File: config.mk
export PLATFORM = ihp-sg13g2
export DESIGN_NAME = ps2_text_cursor
export DESIGN_NICKNAME = d
export VERILOG_FILES = /design/src/rtl/ps2_text_cursor.sv
export SDC_FILE = /design/constraint.sdc
export NUM_CORES = 1
export LEC_CHECK = 0
export BUFFER_PORTS_ARGS = -buffer_cell sg13g2_buf_1
export CORE_ASPECT_RATIO = 1.1
export CORE_MARGIN = 20
export CORE_UTILIZATION = 60
export DETAILED_ROUTE_END_ITERATION = 8
export PLACE_DENSITY = 0.82
export SLEW_MARGIN = 20
export SYNTH_ARGS = -nofsm -noshare
export SYNTH_HDL_FRONTEND = slang
export SYNTH_SLANG_ARGS = --single-unit
File: constraint.sdc
create_clock -name clk -period 2.43 [get_ports clk]
set_input_delay 0.729 -clock clk [delete_from_list [all_inputs] [get_ports clk]]
set_output_delay 0.729 -clock clk [all_outputs]
set_load 0.05 [all_outputs]
File: src/rtl/ps2_text_cursor.sv
// PS/2 scan-code to text-screen cursor controller: pops bytes from the
// keyboard FIFO, decodes make/break/extended codes and drives video-memory
// writes of raw scan codes plus an upper-case flag.
//
// Ports:
//   clk, reset (sync, active-high)
//   data/ready/overflow in, nextdata_n out : ps2_keyboard FIFO side
//   vm_we/vm_addr/vm_data/vm_upper         : video-memory write port
//   cur_row/cur_col, upper, key_down,
//   last_code, ovf_sticky                  : status
module ps2_text_cursor #(
  parameter int COLS   = 70,
  parameter int ROWS   = 30,
  parameter int ADDR_W = 12,
  localparam int RW = $clog2(ROWS),
  localparam int CW = $clog2(COLS)
) (
  input  logic              clk,
  input  logic              reset,
  input  logic [7:0]        data,
  input  logic              ready,
  input  logic              overflow,
  output logic              nextdata_n,
  output logic              vm_we,
  output logic [ADDR_W-1:0] vm_addr,
  output logic [7:0]        vm_data,
  output logic              vm_upper,
  output logic [RW-1:0]     cur_row,
  output logic [CW-1:0]     cur_col,
  output logic              upper,
  output logic              key_down,
  output logic [7:0]        last_code,
  output logic              ovf_sticky
);

  typedef enum logic [1:0] {
    IDLE,
    ACK,
    GAP
  } state_t;

  localparam logic [CW-1:0] COL_MAX = CW'(COLS - 1);
  localparam logic [RW-1:0] ROW_MAX = RW'(ROWS - 1);

  state_t state_q, state_d;

  logic              we_q, we_d;
  logic [ADDR_W-1:0] addr_q, addr_d;
  logic [7:0]        wdata_q, wdata_d;
  logic              wup_q, wup_d;
  logic [RW-1:0]     row_q, row_d;
  logic [CW-1:0]     col_q, col_d;
  logic              caps_q, caps_d;
  logic              shl_q, shl_d;
  logic              shr_q, shr_d;
  logic              held_q, held_d;
  logic              brk_q, brk_d;
  logic              ext_q, ext_d;
  logic              kd_q, kd_d;
  logic [7:0]        last_q, last_d;
  logic              ovf_q, ovf_d;
  logic              accept;
  logic              up_w;
  logic              is_mod;

  function automatic logic [ADDR_W-1:0] pos(
    input logic [RW-1:0] r,
    input logic [CW-1:0] c
  );
    return ADDR_W'(r) * ADDR_W'(COLS) + ADDR_W'(c);
  endfunction

  assign up_w   = caps_q ^ (shl_q | shr_q);
  assign is_mod = (data == 8'h12) || (data == 8'h59) ||
                  (data == 8'h58);

  always_comb begin
    state_d = state_q;
    accept  = 1'b0;
    unique case (state_q)
      IDLE: begin
        if (ready) begin
          state_d = ACK;
          accept  = 1'b1;
        end
      end
      ACK:     state_d = GAP;
      GAP:     state_d = IDLE;
      default: state_d = IDLE;
    endcase
  end

  always_comb begin
    we_d    = 1'b0;
    addr_d  = addr_q;
    wdata_d = wdata_q;
    wup_d   = wup_q;
    row_d   = row_q;
    col_d   = col_q;
    caps_d  = caps_q;
    shl_d   = shl_q;
    shr_d   = shr_q;
    held_d  = held_q;
    brk_d   = brk_q;
    ext_d   = ext_q;
    kd_d    = kd_q;
    last_d  = last_q;
    ovf_d   = ovf_q | overflow;
    if (accept) begin
      if (data == 8'hF0) begin
        brk_d = 1'b1;
      end else if (data == 8'hE0) begin
        ext_d = 1'b1;
      end else begin
        brk_d = 1'b0;
        ext_d = 1'b0;
        if (brk_q) begin
          // Extended breaks of modifier codes are not modifiers.
          if (!is_mod) begin
            kd_d = 1'b0;
          end else if (!ext_q) begin
            case (data)
              8'h12:   shl_d  = 1'b0;
              8'h59:   shr_d  = 1'b0;
              default: held_d = 1'b0;
            endcase
          end
        end else begin
          last_d = data;
          if (ext_q) begin
            case (data)
              8'h6B: if (col_q != '0) col_d = col_q - 1'b1;
              8'h74: if (col_q != COL_MAX) col_d = col_q + 1'b1;
              8'h75: if (row_q != '0) row_d = row_q - 1'b1;
              8'h72: if (row_q != ROW_MAX) row_d = row_q + 1'b1;
              default: ;
            endcase
          end else begin
            case (data)
              8'h12: shl_d = 1'b1;
              8'h59: shr_d = 1'b1;
              8'h58: begin
                // Typematic repeats of Caps must not re-toggle.
                if (!held_q) caps_d = ~caps_q;
                held_d = 1'b1;
              end
              8'h66: begin
                if (col_q != '0) begin
                  col_d = col_q - 1'b1;
                end else if (row_q != '0) begin
                  row_d = row_q - 1'b1;
                  col_d = COL_MAX;
                end
                we_d    = 1'b1;
                addr_d  = pos(row_d, col_d);
                wdata_d = 8'h00;
                wup_d   = 1'b0;
              end
              8'h5A: begin
                col_d = '0;
                row_d = (row_q == ROW_MAX) ? '0 : row_q + 1'b1;
              end
              default: begin
                we_d    = 1'b1;
                addr_d  = pos(row_q, col_q);
                wdata_d = data;
                wup_d   = up_w;
                kd_d    = 1'b1;
                if (col_q != COL_MAX) begin
                  col_d = col_q + 1'b1;
                end else begin
                  col_d = '0;
                  row_d = (row_q == ROW_MAX) ? '0 : row_q + 1'b1;
                end
              end
            endcase
          end
        end
      end
    end
  end

  always_ff @(posedge clk) begin
    if (reset) begin
      state_q <= IDLE;
      we_q    <= 1'b0;
      addr_q  <= '0;
      wdata_q <= '0;
      wup_q   <= 1'b0;
      row_q   <= '0;
      col_q   <= '0;
      caps_q  <= 1'b0;
      shl_q   <= 1'b0;
      shr_q   <= 1'b0;
      held_q  <= 1'b0;
      brk_q   <= 1'b0;
      ext_q   <= 1'b0;
      kd_q    <= 1'b0;
      last_q  <= '0;
      ovf_q   <= 1'b0;
    end else begin
      state_q <= state_d;
      we_q    <= we_d;
      addr_q  <= addr_d;
      wdata_q <= wdata_d;
      wup_q   <= wup_d;
      row_q   <= row_d;
      col_q   <= col_d;
      caps_q  <= caps_d;
      shl_q   <= shl_d;
      shr_q   <= shr_d;
      held_q  <= held_d;
      brk_q   <= brk_d;
      ext_q   <= ext_d;
      kd_q    <= kd_d;
      last_q  <= last_d;
      ovf_q   <= ovf_d;
    end
  end

  assign nextdata_n = (state_q != ACK);
  assign vm_we      = we_q;
  assign vm_addr    = addr_q;
  assign vm_data    = wdata_q;
  assign vm_upper   = wup_q;
  assign cur_row    = row_q;
  assign cur_col    = col_q;
  assign upper      = up_w;
  assign key_down   = kd_q;
  assign last_code  = last_q;
  assign ovf_sticky = ovf_q;

endmodule

==> results.txt, run 1 <==
- The congestion estimate from routability-driven global placement came to 0.5154.
* Number of sinks handled by clock tree synthesis: 52
- Entering global routing, the biggest net connects 9 pins.
* Outcome: finished, final reports clean
- By count the netlist is led by o21ai_1, nand2_1, a21oi_1.
- Drt total wl: 22280 um
- Number of nets with antenna violations after detailed routing: 0
* Most common cell in the netlist: o21ai_1
- For this design, the CTS-stage hold fixing added 0 buffers.
* Total CTS buffers: 9
- Well Taps: 0
- Peak supply drop: 4.432 mV
* CP Cell Sequence: or4_1 > buf_2 > nor3_2 > a22oi_1 > and2_1 > a221oi_1 > or4_1 > a221oi_1 > or3_1 > a221oi_1 > nand3b_1
* Unrepaired setup endpoints after global routing: false
* Routed len/inst: 24.87 um
- Fraction of the cycle the final worst path needs: 92.73%
- Share of total power in sequential cells: 61.1%
- Cell area after synthesis: 8949 um^2
- In this run the standard cell core region covers 14490 um^2.
- By instance count, the cell type seen most on the critical path is a221oi_1.
* Final setup fails: 0
* Clock period minus final worst setup slack: 2.253 ns
* Final total negative setup slack: 0 ns
- Pwr dens: 197.7 nW/um^2
- Hold Crit Endpoint: state_q[1]
- Number of synthesized register bits: 52
- DPL Wire Length: 17840 um
- STA classifies the critical path endpoint as a register.
* Initial detailed-routing violation count: 506
* Post-detailed-route via-to-cell ratio: 6.690
- For this run, the leading register cell type out of synthesis is dfrbpq_1.
* Number of top-level pins: 58
* Clock tree skew after final layout: 0.01204 ns
- The via count of the first global-routing pass is 5622.
- The longest clock path from root to sink contains 2 buffers.
- At the end of the flow the core is filled with cells to 69.81%.
- From left edge to right edge, the die measures 156.4 um.
* Number of library cell types mapped by synthesis: 34
- Max-cap violations in this run came to 0.
- After the last flow step, the layout net total stands at 906.
* Final Hold Vio Count: 0
* Count of placed standard cells in the final layout, fillers left out: 896
* Detailed-router iteration count before antenna repair: 5
- Clk pin slew, worst setup/hold paths: 0.05 ns
- The initial antenna violation count was 0.
* Switching power of the nets: 523.9 uW
- Hold path startpoint: state_q[0]
- After detailed routing, the number of remaining DRC violations is 0.
* Die boundary height: 168.1 um
- The slowest stage of the critical path is the or4_1 cell.
* Proportion of power drawn by combinational gates: 21.9%
- RR Startpoint: cur_col[0]
- Global-route usage over all layers: 11.37%
- In this run the static leakage power is 0.3054 uW.
- Clock network power share: 17.0%
- Number of vias after detailed routing: 5994
- Part of the Yosys area used for sequential elements: 28.47%
* Post-layout power: 2000 uW
- H-Tree Level Count: 3
- The setup path with the least slack is of type reg -> reg.
- STA classifies the critical path startpoint as a register.
* Hold-critical path depth: 2
* Library cell occupying the most area in the post-synthesis netlist: dfrbpq_1
- Root buffer selected by CTS: buf_4
* Max-fanout violation count: 0
* Number of pins with negative max-slew slack in the final report: 0
- Counting cells, the worst reg-to-reg path comes to 11.
- Tightest slew margin relative to the limit: 82.71%
- On the critical path the largest part of the delay comes from simple AND/OR/NAND/NOR gates.
- The clock reaches the later pin of the worst-skew pair after 0.23 ns.
- The floorplan has 33 rows.
- For this run, the number of Yosys warnings is 1.
- The die covers 26300 um^2.
- Post-Synthesis Cells: 741
- Required time at the endpoint of the critical path: 2.54 ns
* Placed Cells incl. Taps: 870
- From synthesis to final layout, the design area changed by 13.04%.
- For the worst setup path, the data arrival time is 2.37 ns.
- Global-route wire length before repair: 35320 um
* Fraction of synthesized cell area taken by the top area cell type: 28.47%
- Fillers: 785
- TritonCTS built the clock tree.
* Hold Crit Class: reg -> reg
- Share of final-layout standard cells stronger than drive strength 1: 2.679%
- The internal power of the cells totals 1476 uW.
- Ant. Diodes: 0
- By area the synthesized netlist is led by dfrbpq_1, o21ai_1, a21oi_1.
* Worst slew pin tran: 0.4335 ns
- On the worst path, the slowest cell contributes a delay of 0.35 ns.
- Maximum fanout along the worst path: 8
* Effective utilization at floorplan: 61.76%
- Final hold analysis gives a worst-case slack of 0.2915 ns.
* Fmax: 0.4438 GHz
- Port buffering added 57 buffers.
* Mean instance size in the synthesized netlist: 12.08 um^2
* Critical R2R Capture: vm_addr[8]
- Grt ovf: 0
* Net switching fraction of the power: 26.20%
- WP buf/inv: 1
- Slack of the worst reg-to-reg path: 0.18 ns
kinds of logic (layout without fill, tap and decap cells):
group / count (synthesis) / count (layout) / share of synthesized area, %
other: 1 / 52 / 0.08111
xor gates and xnor gates: 26 / 26 / 4.218
AOI/OAI and AO/OA: 216 / 216 / 23.83
and+or+nand+nor: 343 / 343 / 33.74
buffers and inverters: 96 / 200 / 7.990
muxes: 7 / 7 / 1.663
DFF: 52 / 52 / 28.47
how the worst max path moves through the flow:
stage	slack, ns	end	start	cells after the start
finish	0.18	vm_addr[8]	cur_col[0]	11
global route	0.01	vm_addr[9]	cur_col[0]	11
CTS	0.19	vm_addr[8]	cur_col[0]	11
detailed placement	0.05	vm_addr[0]	data[1]	11
global placement	0.17	vm_addr[10]	data[1]	10
floorplan	0.26	vm_addr[6]	ready	10
tightest hold or removal path, stage by stage, from the launching register on:
cell and delay (ns):
dfrbpq_1 0.18, nand2b_1 0.05, nor2_1 0.03
flip-flops by register name, indices dropped and copies added, names as in the netlist:
name / count
brk_q: 1
ovf_sticky: 1
cur_row: 5
cur_col: 7
vm_addr: 12
vm_upper: 1
shr_q: 1
vm_data: 8
vm_we: 1
ext_q: 1
last_code: 8
held_q: 1
shl_q: 1
caps_q: 1
state_q: 2
key_down: 1
final cells by class:
cell class / count / area, um^2 / area share, %
tie cells: 52 / 377.4 / 3.731
flip-flops and latches: 52 / 2547 / 25.18
clock buffers: 9 / 130.6 / 1.291
clock inverters: 4 / 21.77 / 0.2152
inverters: 18 / 97.98 / 0.9686
multi-input cells: 592 / 5683 / 56.18
repair buffers: 169 / 1257 / 12.43
per-layer routing:
layer / track usage [%] / up-vias / wire, um
Metal5: 0 / - / 83
Metal4: 0.3794 / 13 / 1866
Metal3: 18.13 / 355 / 10020
Metal2: 28.04 / 2729 / 10320
Metal1: - / 2897 / -
repair_timing:
| action | CTS | global route |
|---|---|---|
| setup endpoints to repair | 0 | 4 |
| gates resized for setup | 0 | 1 |
| endpoints found under the hold margin | 0 | 0 |
| setup buffers | 0 | 13 |
per-stage QoR:
step	worst slack [ns]	cell area (um^2)
6_report	0.1766	10120
5_1_grt	0.01375	10120
4_1_cts	0.1876	10010
3_5_place_dp	0.04748	9859
3_3_place_gp	0.1720	9859
2_1_floorplan	0.2561	9319
power by group through the flow:
| stage | Clock, uW | Sequential [uW] | Combinational (uW) |
|---|---|---|---|
| after floorplan | 0 | 1290 | 257 |
| after global placement | 0 | 1240 | 416 |
| after detailed placement | 0 | 1240 | 423 |
| after CTS | 347 | 1220 | 427 |
| after global routing | 384 | 1220 | 478 |
| final | 340 | 1220 | 438 |
placed cells by master (no fill, tap or decap), types with 18 or more instances in the layout:
| master | n |
|---|---|
| nand2b_1 | 18 |
| o21ai_1 | 88 |
| a21oi_1 | 73 |
| nor3_1 | 33 |
| and2_1 | 19 |
| inv_1 | 22 |
| nor2_1 | 71 |
| tiehi | 52 |
| xnor2_1 | 22 |
| nor2b_1 | 19 |
| buf_1 | 160 |
| nand2_1 | 78 |
| a22oi_1 | 30 |
| dfrbpq_1 | 52 |
| nand3_1 | 38 |
No activity file was read; power rests on OpenSTA's default activity.
==> run 2, diff against run 1 <==
--- a/config.mk
+++ b/config.mk
@@ -5,12 +5,14 @@
 export SDC_FILE = /design/constraint.sdc
 export NUM_CORES = 1
 export LEC_CHECK = 0
+export ABC_AREA = 1
 export BUFFER_PORTS_ARGS = -buffer_cell sg13g2_buf_1
 export CORE_ASPECT_RATIO = 1.1
 export CORE_MARGIN = 20
 export CORE_UTILIZATION = 60
+export CTS_CLUSTER_SIZE = 8
 export DETAILED_ROUTE_END_ITERATION = 8
-export PLACE_DENSITY = 0.82
+export PLACE_DENSITY = 0.83
 export SLEW_MARGIN = 20
 export SYNTH_ARGS = -nofsm -noshare
 export SYNTH_HDL_FRONTEND = slang
==> run 2 against run 1 <==
  * Setup slack improved by 0.022 ns
  * Clock skew fell by 0.0052 ns
  * Critical path depth rose by 9
  * Clock power barely moved
  * Register-to-register slack improved by 0.02 ns
  * Synthesized cell count fell by 16%
  * First-iteration DRC count fell by 28%
  * Cell count fell by 15%
  * Via count fell by 25%
  * Critical path type unchanged
  * Utilization rose by 1.4 points
  * Clock-buffer cell count did not move
==> results.txt, run 2 <==
- The required arrival time at the worst endpoint is 2.55 ns (about the same).
- The leakage power came to 0.2453 uW (-20%).
* Hold Crit Class: reg -> reg
- The final instance count without filler cells is 766 (-15%).
- Post-detailed-route via-to-cell ratio: 5.858 (-12%)
* Post-route core utilization: 71.20% (+1.4 points)
- Fillers: 640 (-18%)
- Outcome: finished, final reports clean
- The final number of setup-violating endpoints is 0 (unchanged).
- Setup repair after global routing left no endpoint under its margin.
- Cell area after layout: 8526 um^2 (-16%)
- Detailed-router iteration count before antenna repair: 4 (-1)
- Area growth syn-to-layout: 15.09%
- Final Hold Vio Count: 0 (unchanged)
- WP buf/inv: 3 (+2)
- The portion of the post-synthesis area used by sequential elements is 34.39% (+5.9 points).
* Post-Synthesis Cells: 623 (-16%)
- Net switching fraction of the power: 26.24% (+0.044 points)
- The maximum number of pins on one net before global-route repair came to 9 (unchanged).
- Buffers from clock root to sink, at most: 2 (unchanged)
- Total placed instance area: 8226 um^2 (-17%)
* Total number of placement rows: 30 (-9.1%)
* Data arrival time of the critical path: 2.35 ns (-0.02 ns)
* Library cell occupying the most area in the post-synthesis netlist: dfrbpq_1
* Clock network power share: 16.5% (-0.5 points)
- The clock tree skew after final layout was 0.006873 ns (-0.005171 ns).
* Flip-flop count of the largest register after layout: 12 (unchanged)
- The flop and latch count out of synthesis came to 52 (unchanged).
* Family of cells with the greatest summed delay on the critical path: simple AND/OR/NAND/NOR gates
- Share of final-layout standard cells stronger than drive strength 1: 7.050% (+4.4 points)
* Mean instance size in the synthesized netlist: 11.89 um^2 (-1.5%)
- Routed len/inst: 21.39 um (-14%)
* CORE AREA: 11980 um^2 (-17%)
- RePlAce Congestion: 0.5197 (+0.83%)
* Most frequent cells in the layout: buf_1, nand2_1, nor2_1
* Internal power of the cells: 1509 uW (+2.2%)
- Hold-fix buffers, CTS: 0 (unchanged)
- The final critical-path required period came to 2.231 ns (-0.02250 ns).
- Type of the setup path with the least slack: reg -> reg
- TritonCTS built the clock tree.
- The via count of the first global-routing pass was 4161 (-26%).
* CP Cell Sequence: buf_1 > nor3_2 > nand4_1 > buf_2 > nand2_1 > nand2_2 > buf_1 > nor2_1 > nor2_1 > o21ai_1 > xnor2_1 > xnor2_1 > nand2_2 > nand3_1 > nand3_1 > nand2_1 > nand2_1 > nand3_1 > nand2_1 > a21oi_1
- Most common cell in the netlist: nand2_1
- Number of library cell types mapped by synthesis: 32 (-5.9%)
- Cells taking the most area after synthesis: dfrbpq_1, nand2_1, a21oi_1
- The total number of tap cells is 0 (unchanged).
- The total number of nets in the final design was 776 (-14%).
- The total instance count after detailed placement was 739 (-15%).
* Share of total power in sequential cells: 60.9% (-0.2 points)
- Maximum fanout along the worst path: 6 (-2)
* Effective utilization at floorplan: 61.86% (+0.11 points)
- The top cell type's share of synthesized area was 34.39% (+5.9 points).
* Global-route wire length before repair: 25690 um (-27%)
- DPL Wire Length: 13520 um (-24%)
* Total CTS buffers: 9 (unchanged)
* Root buffer selected by CTS: buf_4
- The worst hold slack is 0.2932 ns (+0.001677 ns).
- Cell area after synthesis: 7408 um^2 (-17%)
- Die boundary height: 156.5 um (-6.9%)
- The count of H-tree levels built during CTS was 3 (unchanged).
- Critical Path Slowest Stage Cell: dfrbpq_2
- The number of antenna cells inserted is 0 (unchanged).
- The worst setup path is captured at a register.
- Worst r2r path cells: 20 (+9)
* Critical path launch point type: register
- CP dominant cell by count: nand2_1
- The number of stages on the worst setup path was 20 (+9).
- The worst slew slack as a fraction of its limit is 90.08% (+7.4 points).
- The clock latency on the worst-skew pair was 0.24 ns (about the same).
* Hold-critical path depth: 2 (unchanged)
- The initial antenna violation count came to 0 (unchanged).
- Worst path max stage delay: 0.21 ns (-0.14 ns)
* Number of pins with negative max-slew slack in the final report: 0 (unchanged)
* Synth Warn #: 1 (unchanged)
- The number of placed I/O pins came to 58 (unchanged).
- Top FF cell, synth: dfrbpq_1
- The number of sinks handled by clock tree synthesis is 52 (unchanged).
* Worst slew pin tran: 0.2487 ns (-0.1848 ns)
- Most common cell after layout, fill and taps aside: buf_1
- Max cap viols: 0 (unchanged)
- The most critical setup path has its startpoint at cur_col[1].
* Proportion of power drawn by combinational gates: 22.6% (+0.7 points)
- In this run the most critical hold path is launched from state_q[0].
- Number of vias after detailed routing: 4487 (-25%)
- The total DRC errors in the routed layout is 0 (unchanged).
* Clk pin slew, worst setup/hold paths: 0.06 ns (about the same)
* Grt ovf: 0 (unchanged)
- Fraction of the cycle the final worst path needs: 91.81% (-0.93 points)
- The number of max-fanout violations in the final report came to 0 (unchanged).
- The routed wire length is 16380 um (-26%).
- The power density over the cells was 239.9 nW/um^2 (+21%).
- Post-synth top cells: nand2_1, nor2_1, a21oi_1
- The number of antenna-violating nets in the routed design came to 0 (unchanged).
- The post-route setup TNS came to 0 ns (unchanged).
- The number of buffer cells added on primary ports is 57 (unchanged).
- Die footprint: 22850 um^2 (-13%)
* Fmax: 0.4482 GHz (+1.0%)
- The switching component of the power was 536.8 uW (+2.5%).
- Peak supply drop: 3.183 mV (-28%)
* Global-route usage over all layers: 9.714% (-1.7 points)
* Die X-Extent: 145.9 um (-6.7%)
* RR Startpoint: cur_col[1]
- Initial detailed-routing violation count: 362 (-28%)
run 2: path summary, 6_finish.rpt:
kind,slack [ns],end
setup reg to reg,0.20,vm_addr[8]
hold / removal,0.29,state_q[1]
setup / recovery,0.20,vm_addr[8]
hold reg to reg,0.29,state_q[1]
run 2: routing by layer:
layer | vias to the layer above | wire [um] | GRT usage, %
Metal4 | 2 | 1163 | 0.1867
Metal5 | - | 5 | 0
Metal2 | 1996 | 8853 | 27.32
Metal1 | 2298 | - | -
Metal3 | 191 | 6359 | 13.35
run 2: power by group through the flow:
stage | logic (uW) | registers (uW) | clock network, uW
after floorplan | 261 | 1330 | 0
after CTS | 447 | 1250 | 348
after detailed placement | 441 | 1260 | 0
after global placement | 433 | 1260 | 0
final | 462 | 1250 | 337
after global routing | 500 | 1250 | 380
run 2: cell type report:
class                           instances  area, um^2  share of cell area [%]
Multi-Input combinational cell        463        4169                   48.90
Clock inverter                          4       21.77                  0.2554
Sequential cell                        52        2558                   30.01
Timing Repair Buffer                  109       827.4                   9.704
Tie cell                               52       377.4                   4.426
Clock buffer                            9       130.6                   1.532
Inverter                               77       440.9                   5.171
run 2: per-stage QoR:
| step | setup slack [ns] | power, uW |
|---|---|---|
| after detailed placement | -0.006059 | 1704 |
| after global placement | 0.07206 | 1694 |
| after global routing | 0.003878 | 2129 |
| final | 0.1991 | 2046 |
| after CTS | 0.09025 | 2041 |
| after floorplan | 0.2230 | 1596 |
run 2: cells by family after synthesis:
kind of cell / after synthesis / synth area share [%]
AND/OR/NAND/NOR: 299 / 33.29
AO/OA/AOI/OAI: 141 / 18.10
buffers and inverters: 107 / 9.626
flip-flops: 52 / 34.39
XOR/XNOR: 23 / 4.507
other: 1 / 0.09797
run 2: tightest hold or removal path, stage by stage (launching register included):
cell	delay, ns
dfrbpq_1	0.19
nand2_1	0.05
nor2_1	0.03
run 2: repair_timing:
item	4_1_cts	5_1_grt
endpoints found under the setup margin	4	5
pin swaps	1	6
setup buffers	2	12
resized for setup	0	15
==> run 3, diff against run 2 <==
--- a/config.mk
+++ b/config.mk
@@ -6,13 +6,15 @@
 export NUM_CORES = 1
 export LEC_CHECK = 0
 export ABC_AREA = 1
+export ABC_CLOCK_PERIOD_IN_PS = 2430
 export BUFFER_PORTS_ARGS = -buffer_cell sg13g2_buf_1
 export CORE_ASPECT_RATIO = 1.1
 export CORE_MARGIN = 20
-export CORE_UTILIZATION = 60
+export CORE_UTILIZATION = 50
 export CTS_CLUSTER_SIZE = 8
 export DETAILED_ROUTE_END_ITERATION = 8
-export PLACE_DENSITY = 0.83
+export PLACE_DENSITY = 0.71
+export REMOVE_ABC_BUFFERS = 1
 export SLEW_MARGIN = 20
 export SYNTH_ARGS = -nofsm -noshare
 export SYNTH_HDL_FRONTEND = slang
==> run 3 against run 2 <==
  * Combinational power is 1% lower
  * Clock skew is 0.0015 ns higher
  * Register-to-register slack worse by 0.02 ns
  * Highest routed layer unchanged
  * Utilization is 13 points lower
  * Setup slack worse by 0.018 ns
  * Global-route usage is 1.1 points lower
  * Hold slack better by 0.0041 ns
  * Routed wire length is 1.8% higher
  * Power is 0.11% higher
==> results.txt, run 3 (synthesis results as in run 2) <==
- The via total after detailed routing was 4405 (-1.8%).
* Routed len/inst: 21.89 um (+2.4%)
* Number of top-level pins: 58 (unchanged)
* Count of placed standard cells in the final layout, fillers left out: 762 (-0.52%)
- The total number of nets in the final design is 772 (-0.52%).
* Placed Cells incl. Taps: 740 (+0.14%)
* Hold Crit Class: reg -> reg
- H-Tree Level Count: 3 (unchanged)
- The worst slew slack as a fraction of its limit is 90.33% (+0.25 points).
- The final number of setup-violating endpoints was 0 (unchanged).
- The first-pass GRT wire length was 26220 um (+2.0%).
- Post-detailed-route via-to-cell ratio: 5.781 (-1.3%)
- The starting density of the core is 51.34% (-11 points).
* Post-layout power: 2048 uW (+0.11%)
- The number of max-cap violations is 0 (unchanged).
- The peak fanout along the critical path came to 8 (+2).
- Share of final-layout standard cells stronger than drive strength 1: 6.168% (-0.88 points)
* Outcome: finished, final reports clean
- Grt ovf: 0 (unchanged)
* Final total negative setup slack: 0 ns (unchanged)
- The first-pass iteration count of the detailed router was 5 (+1).
- Pwr dens: 242.0 nW/um^2 (+0.87%)
* Data arrival time of the critical path: 2.35 ns (about the same)
- The iteration-0 DRC count of the detailed router was 280 (-23%).
- Die X-Extent: 156.1 um (+6.9%)
- The number of buffer cells added on primary ports came to 57 (unchanged).
- Area growth syn-to-layout: 14.23%
- The maximum root-to-sink buffer count was 2 (unchanged).
- Post-route worst hold slack: 0.2974 ns (+0.004132 ns)
- The initial antenna violation count came to 0 (unchanged).
* Post-route core utilization: 58.64% (-13 points)
- The leakage power was 0.3929 uW (+60%).
- Leaving out fill and tap cells, the most frequent cells in the layout are buf_1, nand2_1, nor2_1.
- Total CTS buffers: 9 (unchanged)
* TritonCTS clock tree: done
- The worst setup path is launched from a register.
- Global-route usage over all layers: 8.639% (-1.1 points)
- Clk pin slew, worst setup/hold paths: 0.06 ns (about the same)
- Root buffer selected by CTS: buf_4
* Worst slew pin tran: 0.2425 ns (-0.006173 ns)
- The clock latency on the worst-skew pair was 0.24 ns (about the same).
* Peak supply drop: 2.703 mV (-15%)
- The worst setup path is captured at a register.
- The worst setup path is of the reg -> reg kind.
* Clock tree skew after final layout: 0.008393 ns (+0.001520 ns)
- Final Hold Vio Count: 0 (unchanged)
- The via count of the first global-routing pass was 4186 (+0.60%).
- The fraction of the cycle the final worst path needs was 92.57% (+0.76 points).
- The maximum number of pins on one net before global-route repair is 9 (unchanged).
- The final-report max-slew violation count came to 0 (unchanged).
- Number of sinks handled by clock tree synthesis: 52 (unchanged)
* Ant. Diodes: 0 (unchanged)
- The routed wire length is 16680 um (+1.8%).
- Die footprint: 26170 um^2 (+15%)
- Required time at the endpoint of the critical path: 2.53 ns (-0.02 ns)
- Flip-flop count of the largest register after layout: 12 (unchanged)
* Total number of placement rows: 33 (+10%)
- CORE AREA: 14430 um^2 (+21%)
- The total DRC errors in the routed layout is 0 (unchanged).
- Clock period minus final worst setup slack: 2.249 ns (+0.01844 ns)
- The total number of tap cells came to 0 (unchanged).
- The floorplan die height was 167.7 um (+7.1%).
- Number of nets with antenna violations after detailed routing: 0 (unchanged)
- RePlAce Congestion: 0.5358 (+3.1%)
- The post-detailed-placement half-perimeter wirelength is 13700 um (+1.3%).
- The library cell used most frequently in the layout, excluding fill and tap cells, is buf_1.
- The top achievable clock speed was 0.4446 GHz (-0.82%).
* Max-fanout violation count: 0 (unchanged)
## run 3: final timing paths
path                            startpoint          end  cells past startpoint  slack (ns)
worst max register to register  cur_col[0]  vm_addr[11]                     21        0.18
worst min register to register  state_q[0]   state_q[1]                      2        0.30
worst max-delay path            cur_col[0]  vm_addr[11]                     21        0.18
worst min-delay path            state_q[0]   state_q[1]                      2        0.30
## run 3: worst max-delay path: stages, from the launching register on
cell	delay [ns]
dfrbpq_2	0.23
nor2_2	0.09
nand3_1	0.13
nor3_2	0.16
buf_8	0.13
nand2_1	0.06
nand2_2	0.09
nand2_2	0.11
buf_1	0.09
nand2_1	0.04
nand2_1	0.07
nand2_1	0.06
nand2b_1	0.06
nand2_1	0.05
nand2_1	0.08
nand2_1	0.07
nand2_2	0.07
nand3_1	0.07
nand3_1	0.16
nor3_2	0.14
o21ai_1	0.08
a21oi_1	0.07
## run 3: area by class of cell
class,instances,area (um^2)
flip-flops and latches,52,2558
clock buffers,9,130.6
fillers,871,5968
multi-input cells,463,4157
inverters,77,437.3
clock inverters,4,21.77
tie cells,52,377.4
repair buffers,105,780.2
## run 3: report_power, final
group,internal [uW],switching (uW)
registers,1220,25.1
logic,138,319
clock network,142,201
## run 3: per-stage QoR
step | worst slack [ns] | instance area, um^2
finish | 0.1806 | 8462
global route | -0.02838 | 8462
CTS | 0.07691 | 8354
detailed placement | 0.1124 | 8201
global placement | 0.1378 | 8201
floorplan | -0.3081 | 7503
## run 3: repair_timing
action,4_1_cts,5_1_grt
setup buffers,0,9
endpoints found under the setup margin,0,6
hold buffers,0,0
resized for setup,0,12
## run 3: metal layers
metal | GRT usage [%] | routed length (um)
Metal2 | 23.39 | 9121
Metal3 | 12.35 | 6529
Metal4 | 0.05208 | 955
Metal5 | 0 | 73
